[src/rtl/csa_cpa_pipe_if.sv]
// rtl/csa_cpa_pipe_if.sv - carry-save input / binary result stream bundle for csa_cpa_pipe
interface csa_cpa_pipe_if #(
    parameter int W = 41
);
    logic [W-1:0] in_c;
    logic [W-1:0] in_s;
    logic         in_valid;
    logic         in_ready;
    logic [W:0]   out_sum;
    logic         out_valid;
    logic         out_ready;

    // Producer of carry-save pairs and consumer of results
    modport master (
        output in_c, in_s, in_valid, out_ready,
        input  in_ready, out_sum, out_valid
    );

    // The resolver pipeline itself
    modport slave (
        input  in_c, in_s, in_valid, out_ready,
        output in_ready, out_sum, out_valid
    );
endinterface

[src/rtl/csa_cpa_pipe.sv]
// rtl/csa_cpa_pipe.sv - segmented ripple pipeline resolving a carry-save pair to binary
module csa_cpa_pipe #(
    parameter int W   = 41,
    parameter int SEG = 14
) (
    input  logic          clk,
    input  logic          rst,
    csa_cpa_pipe_if.slave bus
);
    localparam int NSEG = (W + SEG - 1) / SEG;

    // Stage k registers: resolved low bits, carry out of its segment, valid.
    // Stages 0..NSEG-2 also skew the still-unresolved c/s bits forward.
    logic [W-1:0]    c_q  [NSEG-1];
    logic [W-1:0]    s_q  [NSEG-1];
    logic [W-1:0]    r_q  [NSEG];
    logic [NSEG-1:0] cy_q;
    logic [NSEG-1:0] v_q;

    // Stage k inputs (from the bus for stage 0, from stage k-1 otherwise)
    logic [W-1:0]    c_src [NSEG];
    logic [W-1:0]    s_src [NSEG];
    logic [W-1:0]    r_src [NSEG];
    logic [NSEG-1:0] cy_src;
    logic [NSEG-1:0] v_src;

    // Next-state of resolved bits and segment carries
    logic [W-1:0]    r_d  [NSEG];
    logic [NSEG-1:0] cy_d;
    logic            carry;

    logic            en;

    // Whole pipeline advances together; it only stalls when a result is stuck at the output
    assign en            = !v_q[NSEG-1] || bus.out_ready;
    assign bus.in_ready  = en;
    assign bus.out_valid = v_q[NSEG-1];
    assign bus.out_sum   = {cy_q[NSEG-1], r_q[NSEG-1]};

    // Route each stage's inputs: stage 0 from the bus with zero carry-in, others from the previous stage
    always_comb begin
        c_src[0]  = bus.in_c;
        s_src[0]  = bus.in_s;
        r_src[0]  = '0;
        cy_src[0] = 1'b0;
        v_src[0]  = bus.in_valid;
        for (int k = 1; k < NSEG; k++) begin
            c_src[k]  = c_q[k-1];
            s_src[k]  = s_q[k-1];
            r_src[k]  = r_q[k-1];
            cy_src[k] = cy_q[k-1];
            v_src[k]  = v_q[k-1];
        end
    end

    // Ripple-add the bits of segment k only; the last segment may be narrower than SEG
    always_comb begin
        carry = 1'b0;
        cy_d  = '0;
        for (int k = 0; k < NSEG; k++) begin
            r_d[k] = r_src[k];
            carry  = cy_src[k];
            for (int i = 0; i < W; i++) begin
                if (i / SEG == k) begin
                    r_d[k][i] = c_src[k][i] ^ s_src[k][i] ^ carry;
                    carry     = (c_src[k][i] & s_src[k][i]) | (carry & (c_src[k][i] ^ s_src[k][i]));
                end
            end
            cy_d[k] = carry;
        end
    end

    // Pipeline registers: clear on reset, shift by one stage whenever enabled, otherwise hold
    always_ff @(posedge clk or posedge rst) begin
        if (rst) begin
            v_q  <= '0;
            cy_q <= '0;
            for (int k = 0; k < NSEG; k++) begin
                r_q[k] <= '0;
            end
            for (int k = 0; k < NSEG - 1; k++) begin
                c_q[k] <= '0;
                s_q[k] <= '0;
            end
        end else if (en) begin
            v_q  <= v_src;
            cy_q <= cy_d;
            for (int k = 0; k < NSEG; k++) begin
                r_q[k] <= r_d[k];
            end
            for (int k = 0; k < NSEG - 1; k++) begin
                c_q[k] <= c_src[k];
                s_q[k] <= s_src[k];
            end
        end
    end
endmodule
[src/flat_wrapper.sv]
// flat-port wrapper written by rule: the top's interface ports become plain ports
module csa_cpa_pipe_flat 
#(
    parameter int W   = 41,
    parameter int SEG = 14
)
  (clk, rst, bus_in_c, bus_in_s, bus_in_valid, bus_out_ready, bus_in_ready, bus_out_sum, bus_out_valid);
  csa_cpa_pipe_if #(.W(W)) bus_i ();
  input  logic clk;
  input  logic rst;
  input wire logic [$bits(bus_i.in_c)-1:0] bus_in_c;
  input wire logic [$bits(bus_i.in_s)-1:0] bus_in_s;
  input wire logic [$bits(bus_i.in_valid)-1:0] bus_in_valid;
  input wire logic [$bits(bus_i.out_ready)-1:0] bus_out_ready;
  output wire logic [$bits(bus_i.in_ready)-1:0] bus_in_ready;
  output wire logic [$bits(bus_i.out_sum)-1:0] bus_out_sum;
  output wire logic [$bits(bus_i.out_valid)-1:0] bus_out_valid;
  assign bus_i.in_c = bus_in_c;
  assign bus_i.in_s = bus_in_s;
  assign bus_i.in_valid = bus_in_valid;
  assign bus_i.out_ready = bus_out_ready;
  assign bus_in_ready = bus_i.in_ready;
  assign bus_out_sum = bus_i.out_sum;
  assign bus_out_valid = bus_i.out_valid;
  csa_cpa_pipe #(.W(W), .SEG(SEG)) u_core (.clk(clk), .rst(rst), .bus(bus_i));
endmodule
[config.mk]
export PLATFORM = ihp-sg13g2
export DESIGN_NAME = csa_cpa_pipe_flat
export DESIGN_NICKNAME = d
export VERILOG_FILES = /design/src/rtl/csa_cpa_pipe_if.sv /design/src/rtl/csa_cpa_pipe.sv /design/src/flat_wrapper.sv
export SDC_FILE = /design/constraint.sdc
export NUM_CORES = 1
export LEC_CHECK = 0
export ABC_AREA = 1
export BUFFER_PORTS_ARGS = -buffer_cell sg13g2_buf_2
export CAP_MARGIN = 20
export CORE_AREA = 30 30 184 187
export CTS_CLUSTER_SIZE = 5
export DETAILED_ROUTE_END_ITERATION = 8
export DIE_AREA = 0 0 214 217
export GPL_TIMING_DRIVEN = 0
export PLACE_DENSITY = 0.84
export SYNTH_ARGS = -nofsm -noshare
export SYNTH_HDL_FRONTEND = slang
export SYNTH_SLANG_ARGS = --single-unit
[constraint.sdc]
create_clock -name clk -period 9.9 [get_ports clk]
set_input_delay 0.495 -clock clk [delete_from_list [all_inputs] [get_ports clk]]
set_output_delay 0.495 -clock clk [all_outputs]
set_load 0.05 [all_outputs]
[ihp-sg13g2_excerpts/config.mk]
# Some lines of ihp-sg13g2/config.mk
# The design's config.mk overrides what is set with ?=.
export DONT_USE_CELLS += \
sg13g2_lgcp_1 \
sg13g2_sighold \
sg13g2_slgcp_1 \
sg13g2_dfrbp_2
export IO_PLACER_V ?= Metal2
export IO_PLACER_H ?= Metal3
export CORE_MARGIN ?= 17.5
export PLACE_DENSITY ?= 0.65
export MIN_ROUTING_LAYER    ?= Metal2
export MAX_ROUTING_LAYER    ?= Metal5
[ihp-sg13g2_excerpts/tech.lef]
# Some lines of ihp-sg13g2/lef/sg13g2_tech.lef
LAYER Metal1
  TYPE ROUTING ;
  DIRECTION HORIZONTAL ;
  PITCH 0.42 ;
  WIDTH 0.16 ;
END Metal1
LAYER Metal2
  TYPE ROUTING ;
  DIRECTION VERTICAL ;
  PITCH 0.48 ;
  WIDTH 0.20 ;
END Metal2
LAYER Metal3
  TYPE ROUTING ;
  DIRECTION HORIZONTAL ;
  PITCH 0.42 ;
  WIDTH 0.20 ;
END Metal3
LAYER Metal4
  TYPE ROUTING ;
  DIRECTION VERTICAL ;
  PITCH 0.48 ;
  WIDTH 0.20 ;
END Metal4
LAYER Metal5
  TYPE ROUTING ;
  DIRECTION HORIZONTAL ;
  PITCH 0.42 ;
  WIDTH 0.20 ;
END Metal5
# Some lines of ihp-sg13g2/lef/sg13g2_stdcell.lef
SITE CoreSite
  CLASS CORE ;
  SIZE 0.48 BY 3.78 ;
END CoreSite
[ihp-sg13g2_excerpts/setRC.tcl]
# Some lines of ihp-sg13g2/setRC.tcl
# Resistance in kohm and capacitance in pF, per um of wire. Final timing uses extracted values instead.
set_layer_rc -layer Metal2 -resistance 2.53519E-03 -capacitance 1.69121E-04
set_layer_rc -layer Metal3 -resistance 1.54329E-03 -capacitance 1.82832E-04
set_layer_rc -layer Metal4 -resistance 6.31424E-04 -capacitance 1.66454E-04
set_layer_rc -layer Metal5 -resistance 6.84051E-04 -capacitance 8.57431E-05
set_wire_rc -signal -resistance 2.07259E-03 -capacitance 1.73072E-04
set_wire_rc -clock -resistance 2.48603E-03 -capacitance 1.44812E-04
[ihp-sg13g2_excerpts/cells.lib]
/* An excerpt, not the whole library; the values are those that the flow read. It holds, for a
   selection of cell families, the type with the most instances after synthesis (run 1). It also
   covers part of the worst setup path after layout (run 1). Some of that path's arcs have their
   delay table, in full. Where several tables fit an arc's edges, the slowest sets its delay; tables
   that set no delay on this path are left out. Further tables are examples, with their first few
   index points only. Everything else is left out. */
/* ihp-sg13g2/lib/sg13g2_stdcell_typ_1p20V_25C.lib */
library (sg13g2_stdcell_typ_1p20V_25C) {
  delay_model : table_lookup;
  capacitive_load_unit (1,pf);
  leakage_power_unit : "1pW";
  time_unit : "1ns";
  voltage_unit : "1V";
  input_threshold_pct_fall : 50;
  input_threshold_pct_rise : 50;
  nom_temperature : 25;
  nom_voltage : 1.2;
  output_threshold_pct_fall : 50;
  output_threshold_pct_rise : 50;
  slew_lower_threshold_pct_fall : 20;
  slew_lower_threshold_pct_rise : 20;
  slew_upper_threshold_pct_fall : 80;
  slew_upper_threshold_pct_rise : 80;
  operating_conditions (sg13g2_stdcell_typ_1p20V_25C) {
    process : 1;
    temperature : 25;
    voltage : 1.2;
  }
  power_lut_template (POWER_7x7ds1) {
    variable_1 : input_transition_time;
    variable_2 : total_output_net_capacitance;
  }
  lu_table_template (TIMING_DELAY_7x7ds1) {
    variable_1 : input_net_transition;
    variable_2 : total_output_net_capacitance;
  }
  power_lut_template (passive_POWER_7x1ds1) {
    variable_1 : input_transition_time;
  }
  cell (sg13g2_dfrbpq_1) {
    area : 48.9888;
    cell_leakage_power : 510.516;
    pin (Q) {
      direction : "output";
      function : "IQ";
      max_capacitance : 0.3;
      timing () {
        related_pin : "CLK";
        timing_sense : non_unate;
        timing_type : rising_edge;
        cell_rise (TIMING_DELAY_7x7ds1) {
          index_1 ("0.0186, 0.0966, 0.174, 0.3294, 0.6408, 1.263, 2.5074");
          index_2 ("0.001, 0.0234, 0.039, 0.0648, 0.108, 0.18, 0.3");
          values ( \
            "0.156312, 0.221556, 0.264872, 0.336742, 0.456284, 0.655461, 0.98727", \
            "0.193883, 0.259702, 0.303134, 0.374646, 0.494267, 0.693571, 1.02603", \
            "0.219552, 0.28525, 0.328671, 0.400172, 0.519756, 0.718981, 1.05283", \
            "0.258003, 0.323679, 0.367198, 0.438686, 0.558207, 0.75734, 1.0894", \
            "0.313349, 0.378983, 0.422406, 0.494019, 0.613563, 0.812697, 1.14462", \
            "0.389671, 0.455303, 0.498808, 0.570266, 0.689911, 0.889149, 1.22102", \
            "0.492522, 0.55849, 0.601935, 0.673454, 0.793027, 0.992345, 1.32417" \
          );
        }
      }
    }
    pin (CLK) {
      direction : "input";
      capacitance : 0.00276968;
      rise_capacitance : 0.00296935;
      fall_capacitance : 0.00253673;
      internal_power () {
        rise_power (passive_POWER_7x1ds1) {
          index_1 ("0.0186, 0.0966, 0.174");
          values ( \
            "0.0110468, 0.0106605, 0.0106869" \
          );
        }
      }
    }
    pin (D) {
      direction : "input";
      capacitance : 0.00141962;
      rise_capacitance : 0.00140953;
      fall_capacitance : 0.00142972;
    }
    pin (RESET_B) {
      direction : "input";
      capacitance : 0.00508666;
      rise_capacitance : 0.00509659;
      fall_capacitance : 0.00507838;
    }
    ff (IQ,IQN) {
      clear : "RESET_B'";
      clocked_on : "CLK";
      next_state : "D";
    }
  }
  cell (sg13g2_mux2_1) {
    area : 18.144;
    cell_leakage_power : 246.339;
    pin (X) {
      direction : "output";
      function : "(!S*A0)+(S*A1)";
      max_capacitance : 0.3;
      internal_power () {
        related_pin : "S";
        rise_power (POWER_7x7ds1) {
          index_1 ("0.0186, 0.0966, 0.174");
          index_2 ("0.001, 0.0234, 0.039");
          values ( \
            "0.00907677, 0.00945737, 0.00948487", \
            "0.00898543, 0.00934673, 0.00940513", \
            "0.00895423, 0.00924473, 0.00930633" \
          );
        }
      }
    }
    pin (A0) {
      direction : "input";
      capacitance : 0.00278055;
      rise_capacitance : 0.00282301;
      fall_capacitance : 0.00273808;
    }
    pin (A1) {
      direction : "input";
      capacitance : 0.00288461;
      rise_capacitance : 0.0029269;
      fall_capacitance : 0.00284232;
    }
    pin (S) {
      direction : "input";
      capacitance : 0.00505031;
      rise_capacitance : 0.00509659;
      fall_capacitance : 0.00500403;
    }
  }
  cell (sg13g2_nand2_1) {
    area : 7.2576;
    cell_leakage_power : 81.2456;
    pin (Y) {
      direction : "output";
      function : "!(A*B)";
      max_capacitance : 0.3;
    }
    pin (A) {
      direction : "input";
      capacitance : 0.00288593;
      rise_capacitance : 0.00292764;
      fall_capacitance : 0.00284422;
    }
    pin (B) {
      direction : "input";
      capacitance : 0.00297812;
      rise_capacitance : 0.00309603;
      fall_capacitance : 0.0028602;
    }
  }
  cell (sg13g2_nand2_2) {
    area : 10.8864;
    pin (Y) {
      direction : "output";
      function : "!(A*B)";
      max_capacitance : 0.6;
      timing () {
        related_pin : "A";
        timing_sense : negative_unate;
        timing_type : combinational;
        cell_rise (TIMING_DELAY_7x7ds1) {
          index_1 ("0.0186, 0.0966, 0.174, 0.3294, 0.6408, 1.263, 2.5074");
          index_2 ("0.001, 0.0468, 0.078, 0.1296, 0.216, 0.36, 0.6");
          values ( \
            "0.0204448, 0.0866931, 0.130066, 0.201709, 0.321519, 0.521535, 0.854174", \
            "0.0389719, 0.129352, 0.17423, 0.246253, 0.366263, 0.566894, 0.898911", \
            "0.0479238, 0.162963, 0.213153, 0.287989, 0.408361, 0.608127, 0.94122", \
            "0.0586559, 0.215349, 0.278572, 0.365618, 0.493871, 0.696396, 1.0294", \
            "0.0700427, 0.290943, 0.376267, 0.490198, 0.644725, 0.866484, 1.20814", \
            "0.0791267, 0.387389, 0.510154, 0.665455, 0.870482, 1.14542, 1.53377", \
            "0.0791996, 0.503868, 0.678895, 0.90381, 1.19155, 1.56492, 2.05927" \
          );
        }
      }
    }
    pin (A) {
      direction : "input";
      capacitance : 0.00559162;
      rise_capacitance : 0.00568422;
      fall_capacitance : 0.00549903;
    }
    pin (B) {
      direction : "input";
      capacitance : 0.00571313;
      rise_capacitance : 0.00595231;
      fall_capacitance : 0.00547395;
    }
  }
  cell (sg13g2_nor2_1) {
    area : 7.2576;
    cell_leakage_power : 82.9235;
    pin (Y) {
      direction : "output";
      function : "!(A+B)";
      max_capacitance : 0.3;
    }
    pin (A) {
      direction : "input";
      capacitance : 0.00304068;
      rise_capacitance : 0.00301218;
      fall_capacitance : 0.00306918;
    }
    pin (B) {
      direction : "input";
      capacitance : 0.00291906;
      rise_capacitance : 0.00299277;
      fall_capacitance : 0.00284534;
    }
  }
  cell (sg13g2_o21ai_1) {
    area : 9.072;
    cell_leakage_power : 126.64;
    pin (Y) {
      direction : "output";
      function : "!((A1+A2)*B1)";
      max_capacitance : 0.3;
      timing () {
        related_pin : "B1";
        timing_sense : negative_unate;
        timing_type : combinational;
        when : "(!A1 * A2)";
        cell_rise (TIMING_DELAY_7x7ds1) {
          index_1 ("0.0186, 0.0966, 0.174, 0.3294, 0.6408, 1.263, 2.5074");
          index_2 ("0.001, 0.0234, 0.039, 0.0648, 0.108, 0.18, 0.3");
          values ( \
            "0.0262113, 0.103863, 0.156151, 0.242507, 0.386914, 0.627693, 1.0289", \
            "0.049992, 0.147256, 0.200681, 0.287231, 0.43188, 0.672791, 1.0747", \
            "0.0625123, 0.18345, 0.241251, 0.329751, 0.474512, 0.715363, 1.11694", \
            "0.0802571, 0.241576, 0.311932, 0.411152, 0.56194, 0.803997, 1.20556", \
            "0.103777, 0.328262, 0.421662, 0.547293, 0.722422, 0.979961, 1.38616", \
            "0.13537, 0.446501, 0.576663, 0.744918, 0.972709, 1.28196, 1.72688", \
            "0.176977, 0.604649, 0.788552, 1.02673, 1.33513, 1.7471, 2.29607" \
          );
        }
      }
    }
    pin (A1) {
      direction : "input";
      capacitance : 0.00337155;
      rise_capacitance : 0.00346418;
      fall_capacitance : 0.00327892;
    }
    pin (A2) {
      direction : "input";
      capacitance : 0.0033406;
      rise_capacitance : 0.00352754;
      fall_capacitance : 0.00315366;
    }
    pin (B1) {
      direction : "input";
      capacitance : 0.00320963;
      rise_capacitance : 0.00329962;
      fall_capacitance : 0.00311964;
    }
  }
}
# ---- Use of the excerpt's cells after synthesis (run 1)
# cell_type count area_um2
set synth_cell_usage {}
lappend synth_cell_usage {dfrbpq_1 169 8279.1}
lappend synth_cell_usage {nand2_1 90 653.2}
lappend synth_cell_usage {nand2_2 66 718.5}
lappend synth_cell_usage {mux2_1 64 1161.2}
lappend synth_cell_usage {o21ai_1 64 580.6}
lappend synth_cell_usage {nor2_1 60 435.5}
lappend synth_cell_usage {{other types (16)} 209 2171.8}
lappend synth_cell_usage {{all cells} 722 13999.9}

# ---- Worst setup path after layout (run 1), arc by arc
# Loads are pin plus wire capacitance. Wire resistance can move a delay away from a plain table lookup.
dict set report layout_launch {
  path_type {reg2reg}
  launch_clock_arrival_ns 0.3698
}
# cell_type pins edge_in_out input_wire_delay_ns input_slew_ns fanout load_cap_pF cell_delay_ns out_arrival_ns
set layout_path_arcs {}
lappend layout_path_arcs {dfrbpq_1 CLK->Q rise->rise 0.0000 0.0256 3 0.0157 0.2025 0.5723}
lappend layout_path_arcs {xor2_1 A->X rise->rise 0.0002 0.0720 2 0.0128 0.1671 0.7396}
lappend layout_path_arcs {nand2_1 A->Y rise->fall 0.0001 0.1305 1 0.0041 0.0757 0.8154}
lappend layout_path_arcs {o21ai_1 B1->Y fall->rise 0.0000 0.0542 2 0.0135 0.0854 0.9009}
lappend layout_path_arcs {nand2_1 A->Y rise->fall 0.0002 0.1637 1 0.0040 0.0819 0.9830}
lappend layout_path_arcs {o21ai_1 B1->Y fall->rise 0.0000 0.0591 2 0.0102 0.0747 1.0577}
lappend layout_path_arcs {nand2_1 A->Y rise->fall 0.0001 0.1333 1 0.0068 0.0908 1.1486}
lappend layout_path_arcs {nand2_2 A->Y fall->rise 0.0001 0.0672 2 0.0122 0.0519 1.2006}
lappend layout_path_arcs {nand2_2 A->Y rise->fall 0.0000 0.0435 1 0.0080 0.0509 1.2515}
lappend layout_path_arcs {nand2_2 A->Y fall->rise 0.0001 0.0481 2 0.0097 0.0417 1.2933}
lappend layout_path_arcs {nand2_1 A->Y rise->fall 0.0001 0.0386 1 0.0060 0.0581 1.3515}
lappend layout_path_arcs {nand2_2 A->Y fall->rise 0.0000 0.0545 2 0.0119 0.0473 1.3989}
lappend layout_path_arcs {{(+5 left out)} - - - - - - - -}
lappend layout_path_arcs {nand2_2 A->Y fall->rise 0.0000 0.0427 2 0.0108 0.0419 1.6873}
lappend layout_path_arcs {nand2_1 A->Y rise->fall 0.0001 0.0403 1 0.0060 0.0588 1.7462}
lappend layout_path_arcs {nand2_2 A->Y fall->rise 0.0000 0.0540 2 0.0162 0.0545 1.8007}
lappend layout_path_arcs {nand2_2 A->Y rise->fall 0.0001 0.0503 1 0.0090 0.0551 1.8560}
lappend layout_path_arcs {nand2_2 A->Y fall->rise 0.0001 0.0536 2 0.0103 0.0443 1.9004}
lappend layout_path_arcs {nand2_1 A->Y rise->fall 0.0001 0.0390 1 0.0064 0.0599 1.9604}
lappend layout_path_arcs {nand2_2 A->Y fall->rise 0.0001 0.0559 2 0.0133 0.0501 2.0106}
lappend layout_path_arcs {nand2_2 A->Y rise->fall 0.0001 0.0455 2 0.0091 0.0540 2.0647}
lappend layout_path_arcs {nand2_1 A->Y fall->rise 0.0001 0.0504 1 0.0072 0.0512 2.1161}
lappend layout_path_arcs {nand2_2 A->Y rise->fall 0.0001 0.0472 2 0.0073 0.0504 2.1666}
lappend layout_path_arcs {nand3_1 A->Y fall->rise 0.0000 0.0441 1 0.0035 0.0412 2.2078}
lappend layout_path_arcs {nand2_1 A->Y rise->fall 0.0000 0.0635 1 0.0024 0.0498 2.2576}
dict set report layout_path_end {
  t_arrival_ns 2.2576
  required_ns 10.1525
  slack_ns 7.8949
}

==> results of run 1 <==
==> cell usage in the layout, fill, tap and decap left out <==
cell / instances
o21ai_1: 64
mux2_2: 1
nor2b_1: 4
buf_16: 16
a21o_1: 1
nor2_2: 1
a22oi_1: 1
mux2_1: 64
inv_2: 1
a21oi_1: 41
buf_1: 84
xnor2_1: 17
buf_2: 129
inv_1: 56
nor2_1: 60
buf_4: 1
xor2_1: 40
dfrbpq_1: 169
nand3_1: 4
inv_4: 1
nand3b_1: 19
nand2_2: 66
buf_8: 39
nand2_1: 90
==> worst reg2reg max path, delay by kind of cell (launching register included) <==
family / cells / stage delay (ns)
AND/OR/NAND/NOR: 25 / 1.35
flip-flops: 1 / 0.20
XOR/XNOR: 1 / 0.17
AO/OA/AOI/OAI: 2 / 0.16
==> cell type report <==
| type | instances | area (µm²) | area share [%] |
|---|---|---|---|
| Sequential cell | 169 | 8280 | 48.2 |
| Multi-Input combinational cell | 473 | 5120 | 29.8 |
| Timing Repair Buffer | 189 | 1610 | 9.36 |
| Clock buffer | 49 | 1500 | 8.77 |
| Buffer | 31 | 330 | 1.92 |
| Inverter | 49 | 274 | 1.60 |
| Clock inverter | 9 | 49.0 | 0.286 |
==> sequential cells by signal, summed over array words and instances (netlist names) <==
signal              cells
u_core.c_q             40
u_core.bus.out_sum     41
u_core.r_d             42
u_core.cy_q             3
u_core.v_q              3
u_core.s_q             40
==> Yosys cell counts (6+ instances only) <==
cell type and number:
dfrbpq_1 169, nand3b_1 19, nand2_2 66, nor2_1 60, buf_1 24, mux2_1 64
xnor2_1 17, inv_1 47, xor2_1 40, o21ai_1 64, nand2_1 90, a21oi_1 41
buf_8 6
==> per-layer routing <==
| layer | up-vias | GRT usage [%] | share of wire, % |
|---|---|---|---|
| Metal1 | 2981 | - | - |
| Metal5 | - | 0 | 0.097 |
| Metal2 | 2545 | 20.6 | 53 |
| Metal4 | 2 | 0.195 | 2.6 |
| Metal3 | 68 | 13.6 | 45 |
==> cell families (layout without fill, tap and decap cells) <==
| family | after synthesis | after routing |
|---|---|---|
| and+or+nand+nor | 244 | 244 |
| DFF | 169 | 169 |
| AOI/OAI and AO/OA | 107 | 107 |
| buffers and inverters | 80 | 327 |
| muxes | 65 | 65 |
| xor gates and xnor gates | 57 | 57 |
==> how the worst max path moves through the flow <==
stage,endpoint,cells after the start,slack (ns),startpoint
2_1_floorplan,u_core.bus.out_sum[0]$_DFFE_PP0P_,1,6.32,rst
3_3_place_gp,u_core.s_q[40]$_DFFE_PP0P_,2,5.30,rst
3_5_place_dp,u_core.cy_q[0]$_DFFE_PP0P_,28,7.61,bus_in_s[0]
4_1_cts,u_core.bus.out_sum[40]$_DFFE_PP0P_,28,7.91,u_core.s_q[28]$_DFFE_PP0P_
5_1_grt,u_core.bus.out_sum[40]$_DFFE_PP0P_,28,7.67,u_core.s_q[28]$_DFFE_PP0P_
6_report,u_core.bus.out_sum[40]$_DFFE_PP0P_,28,7.89,u_core.s_q[28]$_DFFE_PP0P_
==> metrics by stage <==
stage	total power, mW	setup slack [ns]	util, %	hold WS (ns)
floorplan	1.67	6.32	-	0.266
CTS	2.55	7.91	72.1	0.272
global placement	1.82	5.30	63.7	0.277
finish	2.54	7.89	72.1	0.287
global route	2.64	7.67	72.1	0.271
detailed placement	1.84	7.61	65.6	0.282
==> power groups by stage <==
stage	Clock [mW]	Sequential, mW	Combinational, mW
global placement	0	1.27	0.547
finish	0.707	1.26	0.572
detailed placement	0	1.27	0.575
global route	0.743	1.28	0.623
floorplan	0	1.38	0.288
CTS	0.712	1.26	0.578
==> run metrics, run 1 <==
Final Max Slew Viols=0; endpoints failing setup=0; Buffers & Inverters on Critical Path=0; Tapcell Cnt=0; Metal3 routed WL=12900 µm; Post-Layout Cell Count=969; CP Capture Type=flip-flop; fin area=0.0172 mm²; fin crit period=2.01 ns; routed wl Metal4=742 µm; CTS tree=done; Starting Density=58.8%; period utilisation layout=20.3%; most frequent CP cell=nand2_2; pin slew with the least headroom to its limit=0.334 ns; initial antenna violation count=0; clk_skew=0.00665 ns; antenna cells=0; number of fill cells=1007; postcts setup bufs=0; IO Port Bufs=129; largest family of logic cells by synthesized area=simple AND/OR/NAND/NOR gates; Clk Latency, worst-skew pair=0.37 ns; post-synthesis simple-gate area fraction=15.2%; sequential share of the synthesized area=59.1%; final hold violations=0; Yosys top cell area share=59.1%; max cap viols=0; post-detail-place hpwl=22800 µm; Comb pwr share=22.5%; post-cts repair resize count=0; Main synth FF type=dfrbpq_1; RSZ-0062 raised after global routing=false; Seq pwr share=49.6%; critical path's slowest cell=dfrbpq_1; grt ovf=0; core outline area=0.0238 mm²; Residual DRC=0; clk sink count=169; maximum vdd drop=1.97 mV; P_sw=654 µW; full die area=0.0464 mm²; GRT Util Overall=8.44%; area growth from synthesis to layout=22.6%; Ports=130; cell chosen for the clock root=buf_8; Avg Cell Area, Syn=19.4 µm²; worst hold path type=flip-flop to flip-flop; share of layout cells above drive strength 1=26.3%; Required @ worst endpoint=10.15 ns; CTS Buffer Depth=3; DR WL/cell=29.7 µm; failing checks=fanout limit; leak pwr=561 nW; Slowest Stage Delay on Critical Path=0.20 ns; Final #Nets=1048; final WL=28800 µm; vias in the first global route=6045; placed instance area=0.0156 mm²; Vias per Instance=5.78; FF-to-FF path depth=28; Compound-Gate Fraction of Synth Area=6.97%; Int Pwr=1.88 mW; vias=5596; setup TNS=0 ns; P per Cell Area=148 mW/mm²; Netlist Area Pre-Place=0.0140 mm²; startpoint types=flip-flop; clock transition at the registers of the reported paths=0.03 ns; placed insts=911; WL Metal2=15200 µm; Die Y=217 µm; top post-synthesis cells by area=dfrbpq_1 59%, mux2_1 8.3%, nand2_2 5.1%, nand2_1 4.7%, o21ai_1 4.1%; first-pass GRT wire length=43900 µm; Arr. time, crit path=2.26 ns; FF-to-FF End=u_core.bus.out_sum[40]$_DFFE_PP0P_; post-synth top area cell=dfrbpq_1; Die X=214 µm; CTS Buf Count=49; Clock Power Share=27.8%; hold path endpoint=u_core.r_d[6]$_DFFE_PP0P_; crit path max fanout=3; delay-heaviest family, CP=simple AND/OR/NAND/NOR gates; Synth Warn #=1; Net Count, Synth=808; Cell Rows=41; Min-Delay Path Depth=2; remaining antenna violation count=0; Post-CTS Hold Fix Bufs=0; switch share=25.8%; Worst R2R Setup Slack=7.89 ns; xor/xnor share of the synthesized area=5.91%; max-fanout violation count=1; proportion of synthesized area in mux cells=8.44%; Worst slew margin=86.7%; HP Start=u_core.r_d[6]$_DFFE_PP0P_; Yosys reg bits=169; Gate Count Post-Synth=722; Setup CP Type=flip-flop to flip-flop; routability cong.=0.544; Initial DRC Count=225; status=finished, violations left; fmax=499 MHz; Pre-Repair DR Iteration Count=4; Cell variety after synth=22; launch point of the worst reg-to-reg path=u_core.s_q[28]$_DFFE_PP0P_; Max H-tree Level=5; largest net degree at the start of global routing=17
Note: power is estimated with default switching activity, not from simulation.
==> run 2: changes to the inputs <==
CORE_AREA = 30 30 190 193   (was 30 30 184 187)
DIE_AREA = 0 0 220 223   (was 0 0 214 217)
PLACE_DENSITY = 0.78   (was 0.84)
clock period = 1.9 ns   (was 9.9 ns; I/O delays follow)
==> run 2 against run 1 <==
Against the previous run:
- the flow finishes with violations (fanout limit, setup timing)
- sequential share of layout area fell by 4.5 points
- cell count rose by 17%
- combinational power rose to 6.2 times the previous value
- critical path depth fell by 3
- non-clock buffer count rose by 163
- via count rose by 14%
- worst setup slack got worse by 8.0 ns
- largest power group unchanged
- highest routed layer unchanged
==> run metrics, run 2 (synthesized netlist as in run 1, its figures left out) <==
status=finished, violations left; failing checks=fanout limit, setup timing; Pwr Total=13.8 mW; Die X=220 µm; P per Cell Area=730 mW/mm²; commonest non-fill, non-tap cell in the layout=buf_1; leak pwr=612 nW; Final #Nets=1211; switch share=26.7%; clock transition at the registers of the reported paths=0.03 ns; Slowest Stage Delay on Critical Path=0.19 ns; Ports=130; Int Pwr=10.1 mW; Worst R2R Setup Slack=-0.15 ns; Max H-tree Level=5; post-detail-place hpwl=22500 µm; full die area=0.0491 mm²; fin area=0.0190 mm²; DR WL/cell=29.9 µm; final worst setup slack=-0.145 ns; CTS Buffer Depth=3; Arr. time, crit path=2.29 ns; crit path max fanout=3; final WL=33900 µm; Comb pwr share=25.6%; Tapcell Cnt=0; critical path's slowest cell=dfrbpq_2; Seq pwr share=47.6%; routed wl Metal4=1780 µm; fin util=73.2%; Worst slew margin=86.6%; antenna cells=0; worst hold path type=input pin to flip-flop; remaining antenna violation count=0; max cap viols=0; IO Port Bufs=129; P_sw=3.69 mW; final hold violations=0; clk sink count=169; endpoints failing setup=6; Cell Rows=43; routability cong.=0.544; vias in the first global route=6830; Die Y=223 µm; Largest register FFs=42; core outline area=0.0259 mm²; Final Max Slew Viols=0; Starting Density=54.0%; CP Capture Type=flip-flop; first-pass GRT wire length=51000 µm; Required @ worst endpoint=2.14 ns; most frequent CP cell=buf_1; placed instance area=0.0156 mm²; WL Metal2=18100 µm; largest net degree at the start of global routing=17; Metal3 routed WL=13900 µm; Setup WS pre-CTS=-0.0594 ns; Pre-Repair DR Iteration Count=4; area growth from synthesis to layout=35.4%; Vias per Instance=5.66; vias=6406; CTS Buf Count=49; most frequent cells in the layout=178 x buf_1, 162 x dfrbpq_1, 138 x buf_2; pin slew with the least headroom to its limit=0.335 ns; Setup CP Type=flip-flop to flip-flop; Clock Power Share=26.8%; startpoint types=flip-flop; Clk Latency, worst-skew pair=0.37 ns; maximum vdd drop=12.5 mV; share of layout cells above drive strength 1=24.8%; max-fanout violation count=1; fmax=489 MHz; Residual DRC=0; CTS tree=done; initial antenna violation count=0; RSZ-0062 raised after global routing=true; Initial DRC Count=412; grt ovf=0; fin crit period=2.05 ns; GRT Util Overall=9.40%; period utilisation layout=108%; clk_skew=0.00768 ns; Hold WS=0.0516 ns; cell chosen for the clock root=buf_8
==> run 2: changes by cell type in the layout (fill, tap and decap cells not counted), sizes merged <==
cell	previous run	this run
dlygate4sd2	0	1
dlygate4sd3	0	58
buf	269	373
==> run 2: timing repair <==
item | CTS | global route
resized for setup | 5 | 23
cloned | 0 | 0
hold buffers | 59 | 0
pin swaps | 5 | 11
setup buffers | 140 | 21
setup endpoints to repair | 5 | 19
hold endpoints to repair | 57 | 0
==> run 2: cell type report <==
type,instances,area [µm²]
Multi-Input combinational cell,473,5150
Clock buffer,49,1500
Sequential cell,169,8290
Inverter,49,276
Timing Repair Buffer,352,3350
Clock inverter,9,49.0
Buffer,31,330
Fill cell,1049,6950
==> run 2: final timing paths <==
check	start	end	depth (start not counted)
worst max-delay path	u_core.c_q[55]$_DFFE_PP0P_	u_core.r_d[19]$_DFFE_PP0P_	25
min in group asynchronous	rst	u_core.s_q[71]$_DFFE_PP0P_	4
worst min-delay path	bus_in_s[13]	u_core.r_d[54]$_DFFE_PP0P_	4
max in group asynchronous	rst	u_core.c_q[76]$_DFFE_PP0P_	6
worst min register to register	u_core.bus.out_sum[13]$_DFFE_PP0P_	u_core.bus.out_sum[13]$_DFFE_PP0P_	2
worst max register to register	u_core.c_q[55]$_DFFE_PP0P_	u_core.r_d[19]$_DFFE_PP0P_	25
==> run 2: through the flow <==
stage                     setup TNS [ns]  cells
after floorplan                        0    722
after global placement            -75.42    851
after detailed placement          -0.162    910
after CTS                       -0.00642   1166
after global routing               -1.58   1132
final                             -0.374   1132
==> run 2: layer usage <==
layer   vias to the layer above  GRT usage (%)  part of all wire [%]
Metal5                        -              0                 0.059
Metal4                        4          0.851                   5.2
Metal3                      203           13.7                    41
Metal2                     2895           24.3                    54
Metal1                     3304              -                     -
==> run 2: worst max-delay path: cells and delay by family, from the launching register on <==
kind                   cells  cell delay (ns)
AND/OR/NAND/NOR           11             0.70
AO/OA/AOI/OAI              2             0.16
flip-flops                 1             0.19
buffers and inverters     12             0.88
==> run 2: power by group through the flow <==
stage               registers [mW]  clock network [mW]  logic [mW]
finish                        6.59                3.70        3.54
global route                  6.66                3.88        3.86
CTS                           6.56                3.69        3.48
detailed placement            6.59                   0        2.99
global placement              6.58                   0        2.87
floorplan                     7.16                   0        1.50
==> run 3: changes to the inputs <==
BUFFER_PORTS_ARGS = not set   (was -buffer_cell sg13g2_buf_2)
CORE_AREA = 30 30 184 187   (was 30 30 190 193)
DIE_AREA = 0 0 214 217   (was 0 0 220 223)
DONT_BUFFER_PORTS = 1   (was not set)
PLACE_DENSITY = 0.77   (was 0.78)
RECOVER_POWER = 25   (was not set)
clock period = 2.03 ns   (was 1.9 ns; I/O delays follow)
==> run 3 against run 2 <==
Against the previous run:
- the flow finishes with violations (fanout limit)
- worst setup slack gained 0.22 ns
- register-to-register slack gained 0.22 ns
- flip-flop and latch count is the same
- total power decreased by 11%
- via count decreased by 11%
- critical path depth rose by 5
- first-iteration DRC count shrank 41%
- critical path type unchanged
- clock skew grew 0.0015 ns
==> run metrics, run 3 (synthesized netlist as in run 1, its figures left out) <==
status=finished, violations left; failing checks=fanout limit; Vias per Instance=6.10; antenna cells=0; clk_skew=0.00914 ns; maximum vdd drop=12.7 mV; Largest register FFs=42; largest net degree at the start of global routing=17; Required @ worst endpoint=2.28 ns; WL Metal2=16500 µm; area growth from synthesis to layout=24.2%; fmax=512 MHz; max cap viols=0; multi-input combinational cell area=0.00513 mm²; remaining antenna violation count=0; DR WL/cell=32.1 µm; vias in the first global route=5913; routed wl Metal4=560 µm; pin slew with the least headroom to its limit=0.409 ns; core outline area=0.0238 mm²; CTS Buffer Depth=3; Starting Density=58.8%; endpoints failing setup=0; Worst R2R Setup Slack=0.08 ns; hold path endpoint=u_core.r_d[49]$_DFFE_PP0P_; fin crit period=1.95 ns; Metal3 routed WL=13000 µm; commonest non-fill, non-tap cell in the layout=dfrbpq_1; period utilisation layout=96.2%; crit path max fanout=3; Slowest Stage Delay on Critical Path=0.19 ns; post-detail-place hpwl=22100 µm; routability cong.=0.527; CP Capture Type=flip-flop; most frequent CP cell=nand2_2; max-fanout violation count=1; HP Start=bus_in_c[7]; Initial DRC Count=244; initial antenna violation count=0; CTS tree=done; Pre-Repair DR Iteration Count=4; Final Max Slew Viols=0; clock transition at the registers of the reported paths=0.03 ns; launch point of the worst reg-to-reg path=u_core.s_q[55]$_DFFE_PP0P_; setup TNS=0 ns; Die Y=217 µm; share of layout cells above drive strength 1=14.4%; IO Port Bufs=0; critical path's slowest cell=dfrbpq_2; Sequential cell area=0.00829 mm²; full die area=0.0464 mm²; FF-to-FF End=u_core.cy_q[1]$_DFFE_PP0P_; Worst slew margin=83.7%; Tapcell Cnt=0; final WL=30000 µm; Min-Delay Path Depth=5; P per Cell Area=706 mW/mm²; placed insts=781; GRT Util Overall=8.54%; Max H-tree Level=5; Ports=130; leak pwr=560 nW; FF-to-FF path depth=30; vias=5701; CTS Buf Count=49; number of fill cells=974; clk sink count=169; startpoint types=flip-flop; Residual DRC=0; worst hold path type=input pin to flip-flop; Cell Rows=41; Die X=214 µm; Final #Nets=1014; RSZ-0062 raised after global routing=true; cell chosen for the clock root=buf_8; grt ovf=0; first-pass GRT wire length=44400 µm; Arr. time, crit path=2.21 ns; final hold violations=0; Clk Latency, worst-skew pair=0.37 ns; Setup CP Type=flip-flop to flip-flop; Post-Layout Cell Count=935; most frequent cells in the layout=164 x dfrbpq_1, 102 x buf_1, 87 x nand2_1
## run 3: through the flow
step           utilization, %  cell area [µm²]  hold WS, ns  setup slack, ns  power (mW)
2_1_floorplan               -            14000        0.216            0.258        8.11
3_3_place_gp             58.8            14000        0.220           -0.218        8.53
3_5_place_dp             60.6            14400        0.222           0.0422        8.68
4_1_cts                  72.4            17200     0.000382           0.0202        12.2
5_1_grt                  73.0            17400      0.00888           -0.109        12.7
6_report                 73.0            17400       0.0140           0.0769        12.3
## run 3: worst max-delay path by stage
| stage | from | to | slack [ns] | depth (start not counted) |
|---|---|---|---|---|
| after floorplan | rst | u_core.bus.out_sum[0]$_DFFE_PP0P_ | 0.26 | 1 |
| after global placement | rst | u_core.s_q[58]$_DFFE_PP0P_ | -0.22 | 1 |
| after detailed placement | u_core.v_q[2]$_DFFE_PP0P_ | u_core.c_q[72]$_DFFE_PP0P_ | 0.04 | 7 |
| after CTS | u_core.v_q[2]$_DFFE_PP0P_ | u_core.s_q[55]$_DFFE_PP0P_ | 0.02 | 7 |
| after global routing | u_core.s_q[55]$_DFFE_PP0P_ | u_core.cy_q[1]$_DFFE_PP0P_ | -0.11 | 30 |
| final | u_core.s_q[55]$_DFFE_PP0P_ | u_core.cy_q[1]$_DFFE_PP0P_ | 0.08 | 30 |
## run 3: worst max-delay path, delay by kind of cell, from the launching register on
| kind | cells | cell delay, ns |
|---|---|---|
| flip-flops | 1 | 0.19 |
| AO/OA/AOI/OAI | 1 | 0.14 |
| AND/OR/NAND/NOR | 29 | 1.51 |
## run 3: final cells by class
class | instances | share of cell area [%]
Buffer | 31 | 1.90
Clock buffer | 49 | 8.65
Multi-Input combinational cell | 473 | 29.5
Sequential cell | 169 | 47.7
Timing Repair Buffer | 155 | 10.4
Clock inverter | 9 | 0.282
Inverter | 49 | 1.58
## run 3: routing by layer
metal   track usage, %  share of wire (%)  up-vias
Metal4          0.0834                1.9        0
Metal2            21.2                 55     2701
Metal3            13.6                 43       97
Metal1               -                  -     2903
Metal5               0                  0        -
## run 3: where the power goes
| part | internal (mW) | switching, mW |
|---|---|---|
| Combinational | 0.937 | 1.02 |
| Sequential | 5.80 | 1.08 |
| Clock | 2.35 | 1.10 |
| Total | 9.08 | 3.20 |
## run 3: timing repair
| action | CTS | global route |
|---|---|---|
| endpoints found under the hold margin | 66 | 0 |
| setup buffers | 0 | 20 |
| resized for setup | 0 | 9 |
| endpoints found under the setup margin | 0 | 14 |
| hold buffers | 76 | 0 |
